**src/rtl/data_mux_scan_sequencer_if.sv**
```systemverilog
// Bundle of scan-control, fast-control and mux-side signals for the data mux scan sequencer.
// The sequencer connects through the slave modport; the controlling side uses master.
interface data_mux_scan_sequencer_if #(
    parameter int unsigned N_INPUTS = 16
);
    logic                start;
    logic [N_INPUTS-1:0] enable_mask;
    logic [15:0]         words_per_input;
    logic                fc_orbitSync;
    logic                fc_linkReset;
    logic                beat;
    logic [3:0]          output_select;
    logic                capture_window;
    logic                busy;
    logic                done;
    logic                aborted;
    logic [N_INPUTS-1:0] timeout_flags;

    modport master (
        output start, enable_mask, words_per_input, fc_orbitSync, fc_linkReset, beat,
        input  output_select, capture_window, busy, done, aborted, timeout_flags
    );

    modport slave (
        input  start, enable_mask, words_per_input, fc_orbitSync, fc_linkReset, beat,
        output output_select, capture_window, busy, done, aborted, timeout_flags
    );
endinterface

```
**src/rtl/data_mux_scan_sequencer.sv**
```systemverilog
// Steps the data mux output_select through each enabled input, orbit-aligned on the first one.
// Optional per-input idle-beat watchdog is compiled in with DATA_MUX_SEQ_TIMEOUT_EN.
module data_mux_scan_sequencer #(
    parameter int unsigned N_INPUTS       = 16,
    parameter int unsigned SETTLE_CYCLES  = 4,
    parameter int unsigned TIMEOUT_CYCLES = 4096
) (
    input logic                        clk,
    input logic                        reset,
    data_mux_scan_sequencer_if.slave   seq
);

    typedef enum logic [1:0] {StIdle, StWaitSync, StSettle, StCapture} state_e;

    // The counter is loaded one short so SETTLE lasts exactly SETTLE_CYCLES cycles.
    localparam logic [7:0] SettleLoad = 8'(SETTLE_CYCLES - 1);

    state_e              state_q;
    logic [N_INPUTS-1:0] mask_q;
    logic [15:0]         words_q;
    logic [3:0]          sel_q;
    logic [7:0]          settle_cnt_q;
    logic [15:0]         beat_cnt_q;
    logic                cap_q;
    logic                busy_q;
    logic                done_q;
    logic                aborted_q;
    logic [N_INPUTS-1:0] tflags_q;

    logic [3:0] first_idx;
    logic       first_found;
    logic [3:0] next_idx;
    logic       next_found;
    logic       advance;
    logic       timeout_hit;

`ifdef DATA_MUX_SEQ_TIMEOUT_EN
    localparam logic [12:0] TimeoutLimit = 13'(TIMEOUT_CYCLES);
    logic [12:0] idle_cnt_q;
`else
    logic unused_timeout_cfg;
    assign unused_timeout_cfg = (TIMEOUT_CYCLES != 0);
`endif

    // Descending scan so the lowest qualifying index is the one left standing.
    always_comb begin
        first_idx   = '0;
        first_found = 1'b0;
        next_idx    = '0;
        next_found  = 1'b0;
        for (int i = int'(N_INPUTS) - 1; i >= 0; i--) begin
            if (seq.enable_mask[i]) begin
                first_idx   = 4'(i);
                first_found = 1'b1;
            end
            if (mask_q[i] && (4'(i) > sel_q)) begin
                next_idx   = 4'(i);
                next_found = 1'b1;
            end
        end
    end

    always_comb begin
        advance     = 1'b0;
        timeout_hit = 1'b0;
        case (state_q)
            StSettle:  advance = (settle_cnt_q == 8'd0) && (words_q == 16'd0);
            StCapture: begin
`ifdef DATA_MUX_SEQ_TIMEOUT_EN
                timeout_hit = !seq.beat && ((idle_cnt_q + 13'd1) == TimeoutLimit);
`endif
                advance = (seq.beat && ((beat_cnt_q + 16'd1) == words_q)) || timeout_hit;
            end
            default:   advance = 1'b0;
        endcase
    end

    always_ff @(posedge clk) begin
        if (reset) begin
            state_q      <= StIdle;
            mask_q       <= '0;
            words_q      <= '0;
            sel_q        <= '0;
            settle_cnt_q <= '0;
            beat_cnt_q   <= '0;
            cap_q        <= 1'b0;
            busy_q       <= 1'b0;
            done_q       <= 1'b0;
            aborted_q    <= 1'b0;
            tflags_q     <= '0;
`ifdef DATA_MUX_SEQ_TIMEOUT_EN
            idle_cnt_q   <= '0;
`endif
        end else begin
            done_q <= 1'b0;
            unique case (state_q)
                StIdle: begin
                    if (seq.start) begin
                        aborted_q <= 1'b0;
                        tflags_q  <= '0;
                        if (first_found) begin
                            mask_q  <= seq.enable_mask;
                            words_q <= seq.words_per_input;
                            sel_q   <= first_idx;
                            busy_q  <= 1'b1;
                            state_q <= StWaitSync;
                        end else begin
                            done_q <= 1'b1;
                        end
                    end
                end
                StWaitSync: begin
                    if (seq.fc_orbitSync) begin
                        settle_cnt_q <= SettleLoad;
                        state_q      <= StSettle;
                    end
                end
                StSettle: begin
                    if (settle_cnt_q != 8'd0) begin
                        settle_cnt_q <= settle_cnt_q - 8'd1;
                    end else if (words_q != 16'd0) begin
                        beat_cnt_q <= '0;
                        cap_q      <= 1'b1;
                        state_q    <= StCapture;
`ifdef DATA_MUX_SEQ_TIMEOUT_EN
                        idle_cnt_q <= '0;
`endif
                    end
                end
                StCapture: begin
                    if (seq.beat) begin
                        beat_cnt_q <= beat_cnt_q + 16'd1;
                    end
`ifdef DATA_MUX_SEQ_TIMEOUT_EN
                    idle_cnt_q <= seq.beat ? 13'd0 : idle_cnt_q + 13'd1;
                    if (timeout_hit) begin
                        tflags_q[sel_q] <= 1'b1;
                    end
`endif
                end
                default: state_q <= StIdle;
            endcase

            if (advance) begin
                cap_q <= 1'b0;
                if (next_found) begin
                    sel_q        <= next_idx;
                    settle_cnt_q <= SettleLoad;
                    state_q      <= StSettle;
                end else begin
                    busy_q  <= 1'b0;
                    done_q  <= 1'b1;
                    state_q <= StIdle;
                end
            end

            // Link reset overrides any same-cycle completion.
            if (seq.fc_linkReset && (state_q != StIdle)) begin
                state_q   <= StIdle;
                cap_q     <= 1'b0;
                busy_q    <= 1'b0;
                done_q    <= 1'b0;
                aborted_q <= 1'b1;
            end
        end
    end

    assign seq.output_select  = sel_q;
    assign seq.capture_window = cap_q;
    assign seq.busy           = busy_q;
    assign seq.done           = done_q;
    assign seq.aborted        = aborted_q;
`ifdef DATA_MUX_SEQ_TIMEOUT_EN
    assign seq.timeout_flags  = tflags_q;
`else
    assign seq.timeout_flags  = '0;
    logic unused_tflags;
    assign unused_tflags = ^tflags_q;
`endif

endmodule
```
**src/flat_wrapper.sv**
```systemverilog
// flat-port wrapper written by rule: the top's interface ports become plain ports
module data_mux_scan_sequencer_flat 
#(
    parameter int unsigned N_INPUTS       = 16,
    parameter int unsigned SETTLE_CYCLES  = 4,
    parameter int unsigned TIMEOUT_CYCLES = 4096
)
  (clk, reset, seq_start, seq_enable_mask, seq_words_per_input, seq_fc_orbitSync, seq_fc_linkReset, seq_beat, seq_output_select, seq_capture_window, seq_busy, seq_done, seq_aborted, seq_timeout_flags);
  data_mux_scan_sequencer_if #(.N_INPUTS(N_INPUTS)) seq_i ();
  input logic clk;
  input logic reset;
  input wire logic [$bits(seq_i.start)-1:0] seq_start;
  input wire logic [$bits(seq_i.enable_mask)-1:0] seq_enable_mask;
  input wire logic [$bits(seq_i.words_per_input)-1:0] seq_words_per_input;
  input wire logic [$bits(seq_i.fc_orbitSync)-1:0] seq_fc_orbitSync;
  input wire logic [$bits(seq_i.fc_linkReset)-1:0] seq_fc_linkReset;
  input wire logic [$bits(seq_i.beat)-1:0] seq_beat;
  output wire logic [$bits(seq_i.output_select)-1:0] seq_output_select;
  output wire logic [$bits(seq_i.capture_window)-1:0] seq_capture_window;
  output wire logic [$bits(seq_i.busy)-1:0] seq_busy;
  output wire logic [$bits(seq_i.done)-1:0] seq_done;
  output wire logic [$bits(seq_i.aborted)-1:0] seq_aborted;
  output wire logic [$bits(seq_i.timeout_flags)-1:0] seq_timeout_flags;
  assign seq_i.start = seq_start;
  assign seq_i.enable_mask = seq_enable_mask;
  assign seq_i.words_per_input = seq_words_per_input;
  assign seq_i.fc_orbitSync = seq_fc_orbitSync;
  assign seq_i.fc_linkReset = seq_fc_linkReset;
  assign seq_i.beat = seq_beat;
  assign seq_output_select = seq_i.output_select;
  assign seq_capture_window = seq_i.capture_window;
  assign seq_busy = seq_i.busy;
  assign seq_done = seq_i.done;
  assign seq_aborted = seq_i.aborted;
  assign seq_timeout_flags = seq_i.timeout_flags;
  data_mux_scan_sequencer #(.N_INPUTS(N_INPUTS), .SETTLE_CYCLES(SETTLE_CYCLES), .TIMEOUT_CYCLES(TIMEOUT_CYCLES)) u_core (.clk(clk), .reset(reset), .seq(seq_i));
endmodule
```
**config.mk**
```make
export PLATFORM = asap7
export DESIGN_NAME = data_mux_scan_sequencer_flat
export DESIGN_NICKNAME = d
export VERILOG_FILES = /design/src/rtl/data_mux_scan_sequencer_if.sv /design/src/rtl/data_mux_scan_sequencer.sv /design/src/flat_wrapper.sv
export SDC_FILE = /design/constraint.sdc
export NUM_CORES = 1
export LEC_CHECK = 0
export BUFFER_PORTS_ARGS = -buffer_cell BUFx2_ASAP7_75t_R
export CAP_MARGIN = 20
export CORE_MARGIN = 1.2
export CORE_UTILIZATION = 53
export CORNER = WC
export CTS_CLUSTER_DIAMETER = 10
export DETAILED_ROUTE_END_ITERATION = 16
export PLACE_DENSITY_LB_ADDON = 0.08
export SLEW_MARGIN = 20
export SYNTH_ARGS = -nofsm -noshare
export SYNTH_HDL_FRONTEND = slang
export SYNTH_SLANG_ARGS = --single-unit
```
**constraint.sdc**
```tcl
# times in ps, capacitances in fF
create_clock -name clk -period 670 [get_ports clk]
set_clock_uncertainty 20 [all_clocks]
set_input_delay 33.5 -clock clk [delete_from_list [all_inputs] [get_ports clk]]
set_output_delay 33.5 -clock clk [all_outputs]
set_load 3 [all_outputs]
```
==> out/summary.log, run 1 <==
[status] status completed
[cells_and_area] Layout Utilization 63.10%
[critical_path] Critical Path Max Stage Delay 102 ps
[critical_path] CP Data Required Time 737 ps
[critical_path] slowest cell on the critical path DFFHQNx1_ASAP7_75t_R
[routing] via count of the routed design 4993
[die] Ports 62
[global_routing] wire length of the first global-routing pass 2.150 mm
[timing] RSZ-0062 raised after global routing false
[critical_path] type of the worst setup path reg2reg
[cells_and_area] commonest non-fill, non-tap cell in the layout BUFx2_ASAP7_75t_R
[die] Horiz. Die Dim 13.55 µm
[critical_path] Critical Path, Cell by Cell OR5x1 > BUFx2 > OR4x1 > XNOR2x1 > OA21x2 > AND5x1 > OA21x2 > OR2x2 > NOR3x1
[job] count of maximum capacitance violations 0
[die] num rows 40
[routing] starting DRC count in detailed routing 105
[critical_path] most frequent cell on the critical path OA21x2_ASAP7_75t_R
[pwr] leakage component of the power 861.7 nW
[placed_design] pre-CTS worst setup slack 34.75 ps
[clock_tree] clock root buffer BUFx4_ASAP7_75t_R
[clock_tree] number of buffers between clock root and the deepest sink 2
[synth] library cells used by synthesis 35
[placed_design] Final GP Congestion 0.5870
[critical_path] buffers and inverters on the worst path 1
[critical_path] Max FO, Critical Path 10
[timing] achievable frequency 1544 MHz
[synth] post-synthesis register bit count 65
[cells_and_area] number of antenna cells inserted 0
[synth] warning count from the yosys run 1
[pwr] power per cell area 4496 nW/µm²
[timing] number of pins exceeding their max-slew limit in the final report 0
[routing] DRC violation count after routing 0
[die] die outline area 183.5 µm²
[die] floorplan core area 119.6 µm²
[clock_tree] number of clock sinks 65
[cells_and_area] finished layout cell area 75.44 µm²
[synth] fraction of post-synthesis cell area in the top cell type by area 28.79%
[timing] shortest period the worst path allows 647.9 ps
[clock_tree] number of buffers inserted during clock tree synthesis 9
[synth] library cell occupying the most area in the post-synthesis netlist DFFHQNx1_ASAP7_75t_R
[timing] endpoints failing hold 0
[critical_path] Arrival @ worst endpoint 715 ps
[synth] Avg Cell Area, Syn 0.1167 µm²
[synth] top cells by area, synth DFFHQNx1_ASAP7_75t_R, BUFx2_ASAP7_75t_R, OA211x2_ASAP7_75t_R
[critical_path] R2R depth 9
[clock_tree] clock-pin slew of the registers on the worst-case setup and hold paths 40 ps
[pwr] VDD IR-drop max 3747 µV
[synth] combined area of all synthesized cells 65.84 µm²
[routing] antenna-violating nets left 0
[placed_design] number of port buffers 45
[clock_tree] source-to-sink clock delay at the later pin of the worst-skew pair 95 ps
[routing] routed wirelength normalized by instance count 1.832 µm
[clock_tree] total number of H-tree levels 3
[placed_design] post-placement cell count 643
[timing] setup TNS 0 ps
[clock_tree] clock tree from TritonCTS done
[routing] total detailed-routing wirelength 1.337 mm
[cells_and_area] share of post-route cells with drive strength above 1 42.31%
[timing] Relative slew margins 34.15%
[cells_and_area] nets@finish 683
[die] vertical die dimension 13.55 µm
[timing] fraction of the cycle the final worst path needs 96.70%
[global_routing] global route overflow 0
[routing] via count normalized by instance count 6.840
[global_routing] pin count of the biggest net entering global routing 41
[die] initial standard-cell utilization of the core 55.07%
[placed_design] total half-perimeter wirelength after legalization and detailed placement 977 µm
[critical_path] Critical Path End Type register
[critical_path] logic depth of the worst setup path including buffers 9
[synth] fraction of the yosys area taken by sequential cells 28.79%
[critical_path] startpoint types register
[placed_design] post-detailed-placement cell area 67.42 µm²
[synth] cell count after synthesis 564
[global_routing] vias in the first global route 4694
[routing] detailed-routing iteration count for the pre-antenna-repair pass 3
[timing] number of setup violations in the final report 0
[cells_and_area] commonest non-fill, non-tap cells in the layout BUFx2_ASAP7_75t_R, DFFHQNx1_ASAP7_75t_R, NAND2x1_ASAP7_75t_R
[cells_and_area] area growth from synthesis to final layout 14.57%
[timing] Final Worst Setup Slack 22.14 ps
[worst_hold_path] type of the worst min-delay path in2reg
[cells_and_area] non-filler instance count after layout 730
[global_routing] GRT Util Overall 8.985%
[clock_tree] postcts setup bufs 0
[timing] transition time of the tightest slew-check pin 210.7 ps
[critical_path] family with the most delay on the worst path simple AND/OR/NAND/NOR gates
[worst_hold_path] number of cells on the worst hold path 5
[worst min-delay path: stages]
cell	delay (ps)
BUFx2_ASAP7_75t_R	23
BUFx2_ASAP7_75t_R	29
BUFx2_ASAP7_75t_R	29
NAND2x1_ASAP7_75t_R	19
AOI21x1_ASAP7_75t_R	15
[metrics by stage]
| step | hold slack [ps] | total power, W |
|---|---|---|
| finish | 8.986 | 0.0003392 |
| CTS | 1.321 | 0.0003389 |
| global route | 6.683 | 0.0003504 |
| global placement | 58.33 | 0.0002599 |
| floorplan | 26.46 | 0.0002541 |
| detailed placement | 60.59 | 0.0002605 |
[path summary, 6_finish.rpt]
| kind | startpoint | to | slack, ps |
|---|---|---|---|
| setup / recovery | u_core.beat_cnt_q[4] | u_core.settle_cnt_q[7] | 22 |
| hold / removal | seq_fc_orbitSync | u_core.state_q[1] | 9 |
| setup reg to reg | u_core.beat_cnt_q[4] | u_core.settle_cnt_q[7] | 22 |
| hold reg to reg | u_core.settle_cnt_q[7] | u_core.settle_cnt_q[7] | 59 |
[routing by layer]
layer / share of wire [%] / wire length, µm / vias up / global-route usage, %
M2: 43 / 575 / 2665 / 21.45
M3: 46 / 610 / 256 / 17.02
M1: - / - / 2045 / -
M7: 0 / 0 / - / 0
M6: 0 / 0 / 0 / 0
M5: 2.2 / 29 / 0 / 2.228
M4: 9.1 / 122 / 27 / 3.237
[area by class of cell]
cell class | count | area [µm²]
clock buffer | 10 | 1.356
clock inverter | 6 | 1.487
fill | 646 | 44.12
inverter | 50 | 2.187
multi-input combinational | 368 | 38.58
sequential | 65 | 18.95
tap | 80 | 2.333
tie | 16 | 0.6998
timing repair buffer | 135 | 9.842
[synthesized netlist by cell type]
library cell          instances
BUFx2_ASAP7_75t_R            73
DFFHQNx1_ASAP7_75t_R         65
NAND2x1_ASAP7_75t_R          57
INVx1_ASAP7_75t_R            50
OA211x2_ASAP7_75t_R          43
OR3x1_ASAP7_75t_R            34
OA21x2_ASAP7_75t_R           31
AO21x1_ASAP7_75t_R           29
NOR2x1_ASAP7_75t_R           25
AOI21x1_ASAP7_75t_R          22
AND3x1_ASAP7_75t_R           20
OR4x1_ASAP7_75t_R            18
XNOR2x2_ASAP7_75t_R          16
AND2x2_ASAP7_75t_R           12
OR2x2_ASAP7_75t_R            12
AND4x1_ASAP7_75t_R            8
OAI21x1_ASAP7_75t_R           6
XOR2x2_ASAP7_75t_R            6
AOI211x1_ASAP7_75t_R          5
NOR3x1_ASAP7_75t_R            5
BUFx3_ASAP7_75t_R             4
AND5x1_ASAP7_75t_R            3
AO22x1_ASAP7_75t_R            3
AO32x1_ASAP7_75t_R            2
AOI22x1_ASAP7_75t_R           2
BUFx6f_ASAP7_75t_R            2
OA22x2_ASAP7_75t_R            2
OA31x2_ASAP7_75t_R            2
AO221x1_ASAP7_75t_R           1
BUFx4f_ASAP7_75t_R            1
NAND3x1_ASAP7_75t_R           1
OAI22x1_ASAP7_75t_R           1
OR5x1_ASAP7_75t_R             1
TIELOx1_ASAP7_75t_R           1
XNOR2x1_ASAP7_75t_R           1
[cells by family (layout without fill, tap and decap cells)]
group | count (synthesis) | after routing | synth area share [%]
and+or+nand+nor | 196 | 196 | 27.46
AOI/OAI and AO/OA | 149 | 149 | 25.51
buffers and inverters | 130 | 201 | 12.56
DFF | 65 | 65 | 28.79
xor gates and xnor gates | 23 | 23 | 5.624
other | 1 | 16 | 0.06643
[what timing repair did]
item                      in CTS  in global routing
hold endpoints to repair      45                  1
hold buffers                  70                  1
resized for setup              0                  0
[state kept, by name, summed over array words and instances (netlist names)]
signal	flops
u_core.seq.output_select	4
u_core.words_q	16
u_core.state_q	2
u_core.settle_cnt_q	8
u_core.seq.aborted	1
u_core.seq.capture_window	1
u_core.mask_q	15
u_core.seq.done	1
u_core.seq.busy	1
u_core.beat_cnt_q	16
[where the power goes]
group	switching, W	internal, W
Sequential	0.0000135	0.000112
Combinational	0.0000673	0.0000701
Clock	0.0000399	0.0000358
Total	0.000121	0.000218
(Power assumes the default switching activity.)
==> inputs of run 2 (changes only) <==
--- a/config.mk
+++ b/config.mk
@@ -7,11 +7,11 @@
 export LEC_CHECK = 0
 export BUFFER_PORTS_ARGS = -buffer_cell BUFx2_ASAP7_75t_R
 export CAP_MARGIN = 20
-export CORE_MARGIN = 1.2
 export CORE_UTILIZATION = 53
 export CORNER = WC
 export CTS_CLUSTER_DIAMETER = 10
 export DETAILED_ROUTE_END_ITERATION = 16
+export GPL_ROUTABILITY_DRIVEN = 0
 export PLACE_DENSITY_LB_ADDON = 0.08
 export SLEW_MARGIN = 20
 export SYNTH_ARGS = -nofsm -noshare
==> out/summary.log, run 2 (synthesis gave the netlist of run 1 again) <==
[cells_and_area] commonest non-fill, non-tap cells in the layout BUFx2_ASAP7_75t_R, DFFHQNx1_ASAP7_75t_R, NAND2x1_ASAP7_75t_R [unchanged]
[routing] wire length on M4 145 µm [was 122 µm]
[routing] antenna-violating nets left 0 [unchanged]
[critical_path] Critical Path Max Stage Delay 115 ps [was 102 ps]
[global_routing] pin count of the biggest net entering global routing 41 [unchanged]
[timing] RSZ-0062 raised after global routing false [unchanged]
[cells_and_area] number of antenna cells inserted 0 [unchanged]
[cells_and_area] area growth from synthesis to final layout 14.15% [was 14.57%]
[status] status completed [unchanged]
[clock_tree] number of clock sinks 65 [unchanged]
[die] Horiz. Die Dim 13.15 µm [was 13.55 µm]
[cells_and_area] nets@finish 682 [was 683]
[timing] endpoints failing hold 0 [unchanged]
[timing] shortest period the worst path allows 648.2 ps [was 647.9 ps]
[clock_tree] total number of H-tree levels 3 [unchanged]
[pwr] internal power summed over all cells 0.0002385 W [was 0.0002176 W]
[timing] fraction of the cycle the final worst path needs 96.75% [was 96.70%]
[routing] total detailed-routing wirelength 1.343 mm [was 1.337 mm]
[critical_path] family with the most delay on the worst path simple AND/OR/NAND/NOR gates [unchanged]
[timing] number of setup violations in the final report 0 [unchanged]
[timing] Relative slew margins 35.10% [was 34.15%]
[pwr] part of the total power dissipated in the clock network 26.7% [was 22.3%]
[pwr] leakage component of the power 877.1 nW [was 861.7 nW]
[clock_tree] clock tree from TritonCTS done [unchanged]
[pwr] VDD IR-drop max 3427 µV [was 3747 µV]
[die] num rows 40 [unchanged]
[routing] detailed-routing iteration count for the pre-antenna-repair pass 3 [unchanged]
[timing] number of pins exceeding their max-slew limit in the final report 0 [unchanged]
[job] count of maximum capacitance violations 0 [unchanged]
[worst_hold_path] type of the worst min-delay path in2reg [unchanged]
[global_routing] wire length of the first global-routing pass 2.193 mm [was 2.150 mm]
[pwr] relative contribution of combinational cells to total power 37.9% [was 40.7%]
[die] vertical die dimension 13.15 µm [was 13.55 µm]
[clock_tree] number of buffers inserted during clock tree synthesis 9 [unchanged]
[routing] via count normalized by instance count 6.959 [was 6.840]
[die] Ports 62 [unchanged]
[cells_and_area] share of post-route cells with drive strength above 1 42.22% [was 42.31%]
[pwr] power per cell area 4772 nW/µm² [was 4496 nW/µm²]
[pwr] switching share of total power 33.28% [was 35.58%]
[critical_path] CP Data Required Time 737 ps [about the same]
[timing] transition time of the tightest slew-check pin 207.7 ps [was 210.7 ps]
[clock_tree] source-to-sink clock delay at the later pin of the worst-skew pair 94 ps [was 95 ps]
[critical_path] startpoint types register [unchanged]
[clock_tree] total of cells resized after clock tree synthesis 0 [unchanged]
[pwr] net switching component of the power 0.0001194 W [was 0.0001207 W]
[global_routing] vias in the first global route 4629 [was 4694]
[critical_path] buffers and inverters on the worst path 0 [was 1]
[routing] via count of the routed design 5073 [was 4993]
[critical_path] Critical Path, Cell by Cell OR5x1 > OR4x1 > XNOR2x2 > AND3x1 > AND5x1 > OA21x2 > OR2x2 > NOR3x1 [was OR5x1 > BUFx2 > OR4x1 > XNOR2x1 > OA21x2 > AND5x1 > OA21x2 > OR2x2 > NOR3x1]
[cells_and_area] largest registers in the final layout u_core.beat_cnt_q x16, u_core.words_q x16, u_core.mask_q x15 [unchanged]
[placed_design] number of port buffers 45 [unchanged]
[clock_tree] clock root buffer BUFx4_ASAP7_75t_R [unchanged]
[placed_design] total half-perimeter wirelength after legalization and detailed placement 979.5 µm [was 977 µm]
[timing] achievable frequency 1543 MHz [was 1544 MHz]
[die] floorplan core area 119.6 µm² [unchanged]
[routing] M2 wire length 559 µm [was 575 µm]
[critical_path] type of the worst setup path reg2reg [unchanged]
[routing] routed wirelength normalized by instance count 1.842 µm [was 1.832 µm]
[clock_tree] number of buffers between clock root and the deepest sink 2 [unchanged]
[routing] DRC violation count after routing 0 [unchanged]
[critical_path] slowest cell on the critical path OR5x1_ASAP7_75t_R [was DFFHQNx1_ASAP7_75t_R]
[cells_and_area] commonest non-fill, non-tap cell in the layout BUFx2_ASAP7_75t_R [unchanged]
[die] initial standard-cell utilization of the core 55.07% [unchanged]
[routing] WL M3 617 µm [was 610 µm]
[critical_path] Arrival @ worst endpoint 715 ps [about the same]
[critical_path] Max FO, Critical Path 9 [was 10]
[clock_tree] clock-pin slew of the registers on the worst-case setup and hold paths 38 ps [was 40 ps]
[global_routing] GRT Util Overall 9.536% [was 8.985%]
[routing] starting DRC count in detailed routing 78 [was 105]
[timing] setup TNS 0 ps [unchanged]
[timing] worst hold slack 2.659 ps [was 8.986 ps]
[die] die outline area 172.8 µm² [was 183.5 µm²]
[global_routing] global route overflow 0 [unchanged]
[pwr] power share of the sequential group 35.4% [was 37.0%]
[critical_path] Critical Path End Type register [unchanged]
## run 2: path summary, 6_finish.rpt
path | to | depth (start not counted) | slack (ps) | startpoint
setup reg to reg | u_core.settle_cnt_q[7] | 8 | 22 | u_core.beat_cnt_q[4]
hold reg to reg | u_core.settle_cnt_q[7] | 1 | 62 | u_core.settle_cnt_q[7]
hold / removal | u_core.beat_cnt_q[14] | 4 | 3 | reset
setup / recovery | u_core.settle_cnt_q[7] | 8 | 22 | u_core.beat_cnt_q[4]
## run 2: layer usage
metal	up-vias	track usage (%)	share of wire (%)
M5	0	1.724	1.5
M2	2718	23.08	42
M6	0	0	0
M3	288	17.62	46
M4	23	4.203	11
M1	2044	-	-
M7	-	0	0
## run 2: worst reg2reg max path: cells and delay by family, from the launching register on
| family | cells | stage delay, ps |
|---|---|---|
| AND/OR/NAND/NOR | 6 | 423 |
| AO/OA/AOI/OAI | 1 | 57 |
| flip-flops | 1 | 86 |
| XOR/XNOR | 1 | 56 |
## run 2: final cells by class
type / count / area [µm²]
clock buffer: 12 / 2.231
clock inverter: 4 / 0.4082
fill: 631 / 44.40
inverter: 50 / 2.187
multi-input combinational: 368 / 38.58
sequential: 65 / 18.95
tap: 80 / 2.333
tie: 16 / 0.6998
timing repair buffer: 134 / 9.769
## run 2: power by group through the flow
stage,clock (W),sequential [W],combinational (W)
2_1_floorplan,0,0.000125,0.000129
3_3_place_gp,0,0.000131,0.000129
3_5_place_dp,0,0.000131,0.000130
4_1_cts,0.0000969,0.000127,0.000135
5_1_grt,0.000100,0.000128,0.000143
6_report,0.0000957,0.000127,0.000136
## run 2: timing repair
action,CTS,global route
setup buffers,0,0
hold buffers,69,1
setup endpoints to repair,0,0
hold endpoints to repair,46,1
## run 2: metrics by stage
step	total power, W	util (%)	worst slack, ps	instances	area (µm²)
after floorplan	0.0002541	-	43.25	579	66.50
after global placement	0.0002593	56.39	45.68	643	67.42
after detailed placement	0.0002603	56.39	33.29	643	67.42
after CTS	0.0003592	62.80	24.05	728	75.09
after global routing	0.0003707	62.87	4.112	729	75.16
final	0.0003587	62.87	21.79	729	75.16
